## config.mk

```make
export PLATFORM = ihp-sg13g2
export DESIGN_NAME = ppu_oam_writer_flat
export DESIGN_NICKNAME = d
export VERILOG_FILES = /design/src/rtl/ppu_oam_writer_if.sv /design/src/rtl/ppu_oam_writer.sv /design/src/flat_wrapper.sv
export SDC_FILE = /design/constraint.sdc
export NUM_CORES = 1
export LEC_CHECK = 0
export BUFFER_PORTS_ARGS = -buffer_cell sg13g2_buf_2
export CAP_MARGIN = 20
export CELL_PAD_IN_SITES_DETAIL_PLACEMENT = 0
export CELL_PAD_IN_SITES_GLOBAL_PLACEMENT = 1
export CORE_UTILIZATION = 28
export DETAILED_ROUTE_END_ITERATION = 10
export GPL_TIMING_DRIVEN = 1
export PLACE_DENSITY = 0.65
export SYNTH_ARGS = -nofsm -noshare
export SYNTH_HDL_FRONTEND = slang
export SYNTH_SLANG_ARGS = --single-unit
export TNS_END_PERCENT = 5
```

## constraint.sdc

```tcl
create_clock -name clk -period 1.4 [get_ports clk]
set_clock_uncertainty 0.15 [all_clocks]
set_input_delay 0.21 -clock clk [delete_from_list [all_inputs] [get_ports clk]]
set_output_delay 0.21 -clock clk [all_outputs]
set_load 0.01 [all_outputs]
```

## src/rtl/ppu_oam_writer_if.sv

```systemverilog
// Bus bundle between the OAM writer and the CPU, DMA source, SPRAM port and sprite loader.
// Signal directions are named from the writer's point of view (i_ into it, o_ out of it).
interface ppu_oam_writer_if;
    logic        i_oamaddr_wr;
    logic        i_oamdata_wr;
    logic        i_oamdata_rd;
    logic [7:0]  i_cpu_data_in;
    logic [7:0]  o_cpu_data_out;
    logic        o_rd_valid;
    logic        i_dma_start;
    logic [7:0]  i_dma_page;
    logic [15:0] o_dma_bus_addr;
    logic        o_dma_bus_rd;
    logic [7:0]  i_dma_bus_data_in;
    logic        o_cpu_halt;
    logic        i_loader_busy;
    logic [7:0]  o_spram_addr;
    logic [7:0]  o_spram_data_out;
    logic        o_spram_we;
    logic [7:0]  i_spram_data_in;
    logic [7:0]  o_oam_addr;
    logic        o_wr_drop;

    modport slave (
        input  i_oamaddr_wr, i_oamdata_wr, i_oamdata_rd, i_cpu_data_in,
        input  i_dma_start, i_dma_page, i_dma_bus_data_in, i_loader_busy, i_spram_data_in,
        output o_cpu_data_out, o_rd_valid, o_dma_bus_addr, o_dma_bus_rd, o_cpu_halt,
        output o_spram_addr, o_spram_data_out, o_spram_we, o_oam_addr, o_wr_drop
    );

    modport master (
        output i_oamaddr_wr, i_oamdata_wr, i_oamdata_rd, i_cpu_data_in,
        output i_dma_start, i_dma_page, i_dma_bus_data_in, i_loader_busy, i_spram_data_in,
        input  o_cpu_data_out, o_rd_valid, o_dma_bus_addr, o_dma_bus_rd, o_cpu_halt,
        input  o_spram_addr, o_spram_data_out, o_spram_we, o_oam_addr, o_wr_drop
    );
endinterface

```

## src/rtl/ppu_oam_writer.sv

```systemverilog
// PPU OAM write side: OAMADDR/OAMDATA CPU access, single-entry pending write buffer, 256-byte OAM DMA.
// Optional macro OAM_ATTR_MASK_EN clears attribute bits 4:2 on every write to byte 2 of a sprite.
module ppu_oam_writer (
    input  logic             clk,
    input  logic             rst,
    ppu_oam_writer_if.slave  bus
);

    localparam logic [2:0] S_IDLE  = 3'd0;
    localparam logic [2:0] S_ALIGN = 3'd1;
    localparam logic [2:0] S_READ  = 3'd2;
    localparam logic [2:0] S_WRITE = 3'd3;
    localparam logic [2:0] S_HOLD  = 3'd4;
    localparam logic [2:0] S_DONE  = 3'd5;

`ifdef OAM_ATTR_MASK_EN
    localparam bit MASK_EN = 1'b1;
`else
    localparam bit MASK_EN = 1'b0;
`endif

    logic [2:0] r_state;
    logic [7:0] r_page;
    logic [7:0] r_cnt;
    logic       r_align_extra;
    logic       r_par;
    logic [7:0] r_oam_addr;
    logic       r_pend_valid;
    logic [7:0] r_pend_addr;
    logic [7:0] r_pend_data;
    logic [7:0] r_dma_buf;
    logic       r_rd_valid;
    logic       r_rd_blocked;
    logic       r_wr_drop;

    logic       w_cpu_ok;
    logic       w_addr_wr;
    logic       w_data_wr;
    logic       w_data_rd;
    logic       w_drain;
    logic       w_direct_wr;
    logic       w_capture;
    logic       w_drop;
    logic       w_dma_wr;
    logic [7:0] w_dma_data;

    function automatic logic [7:0] f_mask(input logic [7:0] addr, input logic [7:0] data);
        f_mask = (MASK_EN && addr[1:0] == 2'b10) ? (data & 8'hE3) : data;
    endfunction

    // CPU register accesses are only honoured while no DMA is running.
    assign w_cpu_ok    = (r_state == S_IDLE) && !rst;
    assign w_addr_wr   = w_cpu_ok && bus.i_oamaddr_wr;
    assign w_data_wr   = w_cpu_ok && bus.i_oamdata_wr && !bus.i_oamaddr_wr;
    assign w_data_rd   = w_cpu_ok && bus.i_oamdata_rd;
    assign w_drain     = r_pend_valid && !bus.i_loader_busy && !rst;
    assign w_direct_wr = w_data_wr && !bus.i_loader_busy && !w_drain;
    assign w_capture   = w_data_wr && (bus.i_loader_busy ? !r_pend_valid : w_drain);
    assign w_drop      = w_data_wr && bus.i_loader_busy && r_pend_valid;
    assign w_dma_wr    = !rst && !bus.i_loader_busy && (r_state == S_WRITE || r_state == S_HOLD);
    assign w_dma_data  = (r_state == S_WRITE) ? bus.i_dma_bus_data_in : r_dma_buf;

    // A draining pending entry owns the port, so it is older than any write arriving alongside it.
    always_comb begin
        bus.o_spram_we       = 1'b0;
        bus.o_spram_addr     = 8'h00;
        bus.o_spram_data_out = 8'h00;
        if (w_drain) begin
            bus.o_spram_we       = 1'b1;
            bus.o_spram_addr     = r_pend_addr;
            bus.o_spram_data_out = f_mask(r_pend_addr, r_pend_data);
        end else if (w_direct_wr) begin
            bus.o_spram_we       = 1'b1;
            bus.o_spram_addr     = r_oam_addr;
            bus.o_spram_data_out = f_mask(r_oam_addr, bus.i_cpu_data_in);
        end else if (w_dma_wr) begin
            bus.o_spram_we       = 1'b1;
            bus.o_spram_addr     = r_oam_addr;
            bus.o_spram_data_out = f_mask(r_oam_addr, w_dma_data);
        end else if (w_data_rd) begin
            bus.o_spram_addr     = r_oam_addr;
        end
    end

    assign bus.o_dma_bus_rd   = !rst && (r_state == S_READ);
    assign bus.o_dma_bus_addr = bus.o_dma_bus_rd ? {r_page, r_cnt} : 16'h0000;
    assign bus.o_cpu_halt     = !rst && (r_state != S_IDLE);
    assign bus.o_oam_addr     = r_oam_addr;
    assign bus.o_wr_drop      = r_wr_drop;
    assign bus.o_rd_valid     = r_rd_valid;
    assign bus.o_cpu_data_out = r_rd_valid ? (r_rd_blocked ? 8'hFF : bus.i_spram_data_in) : 8'h00;

    // A read whose request cycle lost the port to the loader or to a write returns all ones.
    always_ff @(posedge clk) begin
        if (rst) begin
            r_par        <= 1'b0;
            r_oam_addr   <= 8'h00;
            r_pend_valid <= 1'b0;
            r_pend_addr  <= 8'h00;
            r_pend_data  <= 8'h00;
            r_rd_valid   <= 1'b0;
            r_rd_blocked <= 1'b0;
            r_wr_drop    <= 1'b0;
        end else begin
            r_par        <= ~r_par;
            r_rd_valid   <= w_data_rd;
            r_rd_blocked <= bus.i_loader_busy || w_drain || w_direct_wr;
            if (w_drop)
                r_wr_drop <= 1'b1;
            if (w_capture) begin
                r_pend_valid <= 1'b1;
                r_pend_addr  <= r_oam_addr;
                r_pend_data  <= bus.i_cpu_data_in;
            end else if (w_drain) begin
                r_pend_valid <= 1'b0;
            end
            if (w_addr_wr)
                r_oam_addr <= bus.i_cpu_data_in;
            else if (w_data_wr || w_dma_wr)
                r_oam_addr <= r_oam_addr + 8'd1;
        end
    end

    // DMA sequencer; the extra ALIGN cycle when par was 1 models the CPU's odd-cycle alignment.
    always_ff @(posedge clk) begin
        if (rst) begin
            r_state       <= S_IDLE;
            r_page        <= 8'h00;
            r_cnt         <= 8'h00;
            r_align_extra <= 1'b0;
            r_dma_buf     <= 8'h00;
        end else begin
            case (r_state)
                S_IDLE: begin
                    if (bus.i_dma_start) begin
                        r_page        <= bus.i_dma_page;
                        r_cnt         <= 8'h00;
                        r_align_extra <= r_par;
                        r_state       <= S_ALIGN;
                    end
                end
                S_ALIGN: begin
                    if (r_align_extra)
                        r_align_extra <= 1'b0;
                    else if (!r_pend_valid)
                        r_state <= S_READ;
                end
                S_READ: r_state <= S_WRITE;
                S_WRITE, S_HOLD: begin
                    if (r_state == S_WRITE)
                        r_dma_buf <= bus.i_dma_bus_data_in;
                    if (bus.i_loader_busy) begin
                        r_state <= S_HOLD;
                    end else begin
                        r_cnt   <= r_cnt + 8'd1;
                        r_state <= (r_cnt == 8'hFF) ? S_DONE : S_READ;
                    end
                end
                S_DONE:  r_state <= S_IDLE;
                default: r_state <= S_IDLE;
            endcase
        end
    end

endmodule
```

## src/flat_wrapper.sv

```systemverilog
// flat-port wrapper written by rule: the top's interface ports become plain ports
module ppu_oam_writer_flat 
  (clk, rst, bus_i_oamaddr_wr, bus_i_oamdata_wr, bus_i_oamdata_rd, bus_i_cpu_data_in, bus_i_dma_start, bus_i_dma_page, bus_i_dma_bus_data_in, bus_i_loader_busy, bus_i_spram_data_in, bus_o_cpu_data_out, bus_o_rd_valid, bus_o_dma_bus_addr, bus_o_dma_bus_rd, bus_o_cpu_halt, bus_o_spram_addr, bus_o_spram_data_out, bus_o_spram_we, bus_o_oam_addr, bus_o_wr_drop);
  ppu_oam_writer_if bus_i ();
  input  logic clk;
  input  logic rst;
  input wire logic [$bits(bus_i.i_oamaddr_wr)-1:0] bus_i_oamaddr_wr;
  input wire logic [$bits(bus_i.i_oamdata_wr)-1:0] bus_i_oamdata_wr;
  input wire logic [$bits(bus_i.i_oamdata_rd)-1:0] bus_i_oamdata_rd;
  input wire logic [$bits(bus_i.i_cpu_data_in)-1:0] bus_i_cpu_data_in;
  input wire logic [$bits(bus_i.i_dma_start)-1:0] bus_i_dma_start;
  input wire logic [$bits(bus_i.i_dma_page)-1:0] bus_i_dma_page;
  input wire logic [$bits(bus_i.i_dma_bus_data_in)-1:0] bus_i_dma_bus_data_in;
  input wire logic [$bits(bus_i.i_loader_busy)-1:0] bus_i_loader_busy;
  input wire logic [$bits(bus_i.i_spram_data_in)-1:0] bus_i_spram_data_in;
  output wire logic [$bits(bus_i.o_cpu_data_out)-1:0] bus_o_cpu_data_out;
  output wire logic [$bits(bus_i.o_rd_valid)-1:0] bus_o_rd_valid;
  output wire logic [$bits(bus_i.o_dma_bus_addr)-1:0] bus_o_dma_bus_addr;
  output wire logic [$bits(bus_i.o_dma_bus_rd)-1:0] bus_o_dma_bus_rd;
  output wire logic [$bits(bus_i.o_cpu_halt)-1:0] bus_o_cpu_halt;
  output wire logic [$bits(bus_i.o_spram_addr)-1:0] bus_o_spram_addr;
  output wire logic [$bits(bus_i.o_spram_data_out)-1:0] bus_o_spram_data_out;
  output wire logic [$bits(bus_i.o_spram_we)-1:0] bus_o_spram_we;
  output wire logic [$bits(bus_i.o_oam_addr)-1:0] bus_o_oam_addr;
  output wire logic [$bits(bus_i.o_wr_drop)-1:0] bus_o_wr_drop;
  assign bus_i.i_oamaddr_wr = bus_i_oamaddr_wr;
  assign bus_i.i_oamdata_wr = bus_i_oamdata_wr;
  assign bus_i.i_oamdata_rd = bus_i_oamdata_rd;
  assign bus_i.i_cpu_data_in = bus_i_cpu_data_in;
  assign bus_i.i_dma_start = bus_i_dma_start;
  assign bus_i.i_dma_page = bus_i_dma_page;
  assign bus_i.i_dma_bus_data_in = bus_i_dma_bus_data_in;
  assign bus_i.i_loader_busy = bus_i_loader_busy;
  assign bus_i.i_spram_data_in = bus_i_spram_data_in;
  assign bus_o_cpu_data_out = bus_i.o_cpu_data_out;
  assign bus_o_rd_valid = bus_i.o_rd_valid;
  assign bus_o_dma_bus_addr = bus_i.o_dma_bus_addr;
  assign bus_o_dma_bus_rd = bus_i.o_dma_bus_rd;
  assign bus_o_cpu_halt = bus_i.o_cpu_halt;
  assign bus_o_spram_addr = bus_i.o_spram_addr;
  assign bus_o_spram_data_out = bus_i.o_spram_data_out;
  assign bus_o_spram_we = bus_i.o_spram_we;
  assign bus_o_oam_addr = bus_i.o_oam_addr;
  assign bus_o_wr_drop = bus_i.o_wr_drop;
  ppu_oam_writer u_core (.clk(clk), .rst(rst), .bus(bus_i));
endmodule
```

==> metrics.cfg <==
[clocking]
clock-sinks=57
clkLatencyLatePin_ns=0.29
htree_levels=4
cts_tree=done
clockBufferDepth=2
cts.clk_slew.worst_paths_ns=0.03
cts_buffers=17
cts_root_buffer=buf_8

[layout]
syn_to_final_growth_pct=51.6
post-route-util_pct=44.0
final_common_cell=buf_2
insertedDiodeCount=0
drive_gt1_share_pct=23.7
num-fill-cells=1287
final_cell_mix=buf_2 (97), buf_1 (59), nand2_1 (58)
nets=670

[floorplanning]
num_io_pins=92
chipWidth_um=180
start_util_pct=29.0
nWellTaps=0
die-area_um2=32300
die_y_um=180
core_um2=20200
rows=37

[setup_path]
r2r_slack_ns=-0.03
timing.rr.end=u_core.bus.o_oam_addr[5]$_SDFFE_PP0P_
r2r-start=u_core.r_state[1]$_SDFFE_PP0P_
crit_type=reg2out
cp.arrival_ns=1.39
critPathLaunchType=flop
endpoint_kind=output pin
crit_path_max_fanout=8
crit_required_ns=1.04
r2r_cells=8

[status]
violations=fanout limit, setup timing
status=complete, but fails checks

[drt]
drt_iter0_drc=173
drt-pass1-iter-count=4
wl_metal2_um=7620
wl_per_cell_um=22.3
wl_metal3_um=6400
drt-vias-per-instance=5.12
vias=3256
wl_metal4_um=169
wl_um=14200
ant_nets=0
drc=0

[timing]
max-slew-margin-rel_pct=92.1
rsz0062_at_grt=true
period_share_pct=125
hold_violations=0
drv_fanout=1
fmax_mhz=571
fin_ws_ns=-0.350
drv_slew=0
setup_viol=39
tightest_slew_ns=0.199
whs_ns=0.0591
fin_crit_ns=1.75

[worst_hold_path]
hp-class=in2reg
worstHoldEndpoint=u_core.bus.o_oam_addr[0]$_SDFFE_PP0P_
hold_path_depth=4
worstHoldStart=bus_i_oamaddr_wr

[logic_synthesis]
synth.largest_area_cell=dfrbpq_1
syn_inst=384
ys_types=34
synth_top_cell_area_share_pct=47.6
netlist_top_cells_area=dfrbpq_1 (48%), a21oi_1 (8.4%), nand2_1 (7.3%), and2_1 (5.7%), o21ai_1 (4.6%)
synthesis.area_um2=5870
ys_ff_latch=57
syn_area_per_cell_um2=15.3
synth_seq_area_share_pct=47.6
yosys_warnings=1

[grt]
antenna_found_initial=0
grtUsageTotal_pct=6.10
grt_pass1_wl_um=22200
overflow=0
grt_pass1_vias=3444
grt_max_degree=17

[placement]
numPortBuffers=91
post-dp-hpwl_um=11200
place.gp.congestion=0.512

[power_and_ir_drop]
peakVddDrop_v=0.0163
p_per_area_nw_per_um2=593
power_leakage_nw=758

[job]
drv_cap=0

## what timing repair did
item | in CTS | in global routing
cloned | 0 | 0
endpoints found under the setup margin | 43 | 57
resized for setup | 10 | 6
setup buffers | 4 | 3
pin swaps | 13 | 4
hold buffers | 18 | 0
endpoints found under the hold margin | 22 | 0
## cells by family (layout without fill, tap and decap cells)
logic type,Yosys count,in the layout,synth area share [%]
AND/OR/NAND/NOR,152,152,22.9
AO/OA/AOI/OAI,109,109,18.7
XOR/XNOR,9,9,2.23
other,1,57,0.124
multiplexers,9,9,2.78
flip-flops,57,57,47.6
buffers and inverters,47,243,5.66
## cell usage after synthesis, drive strengths merged
cell type,n
o21ai,30
and4,1
nand3b,2
or4,1
a21o,12
nor3,5
mux2,9
dfrbpq,57
nor4,2
nor2,14
xnor2,7
nand2,60
buf,21
nand2b,7
xor2,2
and3,1
or2,2
or3,7
tiehi,1
nand4,2
a21oi,56
inv,26
nor2b,3
a221oi,9
nand3,8
a22oi,2
and2,37
## critical path, cell delays in order (launching register included)
cell	delay, ns
dfrbpq_2	0.20
buf_8	0.08
nand3b_1	0.15
buf_8	0.14
buf_1	0.07
mux2_1	0.14
a221oi_1	0.16
a21oi_1	0.07
buf_2	0.09
## power by group
part	total, mW	internal (mW)	switching [mW]
logic	0.531	0.263	0.268
registers	2.37	2.32	0.0527
clock network	2.38	1.72	0.655
total	5.28	4.30	0.976
## worst max-delay path by stage
| stage | from | endpoint | slack [ns] | cells past startpoint |
|---|---|---|---|---|
| floorplan | u_core.r_state[1]$_SDFFE_PP0P_ | bus_o_spram_data_out[0] | 0.02 | 5 |
| global placement | rst | u_core.bus.o_oam_addr[5]$_SDFFE_PP0P_ | -0.13 | 9 |
| detailed placement | rst | bus_o_spram_data_out[7] | -0.15 | 8 |
| CTS | u_core.r_state[1]$_SDFFE_PP0P_ | bus_o_spram_data_out[2] | -0.36 | 8 |
| global route | u_core.r_state[1]$_SDFFE_PP0P_ | bus_o_spram_data_out[5] | -0.45 | 8 |
| finish | u_core.r_state[1]$_SDFFE_PP0P_ | bus_o_spram_data_out[7] | -0.35 | 8 |
## registers in the layout, indices dropped and copies added (netlist names)
signal and flops:
u_core.r_state 3, u_core.r_pend_addr 8, u_core.r_pend_valid 1, u_core.r_pend_data 8, u_core.r_align_extra 1, u_core.bus.o_oam_addr 8, u_core.r_cnt 8, u_core.r_dma_buf 8
u_core.bus.o_wr_drop 1, u_core.r_page 8, u_core.bus.o_rd_valid 1, u_core.r_par 1, u_core.r_rd_blocked 1
## routing by layer
layer	share of wire, %	GRT usage, %	up-vias
Metal1	-	-	1787
Metal5	0.021	0	-
Metal2	54	15.0	1440
Metal4	1.2	0.0839	2
Metal3	45	9.87	27
## per-stage QoR
step	area [um2]	setup TNS (ns)	setup WS [ns]	std cells	total power [mW]
2_1_floorplan	6270	0	0.0192	440	2.62
3_3_place_gp	7680	-3.35	-0.126	587	2.86
3_5_place_dp	7680	-3.62	-0.146	587	2.87
4_1_cts	8850	-9.80	-0.359	633	5.31
5_1_grt	8890	-13.87	-0.454	636	5.46
6_report	8890	-8.87	-0.350	636	5.28
## layout make-up
class | count | area [um2] | share of cell area (%)
Clock buffer | 17 | 749 | 8.43
Timing Repair Buffer | 193 | 1990 | 22.3
Multi-Input combinational cell | 279 | 2770 | 31.1
Sequential cell | 57 | 2800 | 31.5
Inverter | 26 | 142 | 1.59
Clock inverter | 7 | 38.1 | 0.428
Tie cell | 57 | 414 | 4.65
(Power assumes the default switching activity.)
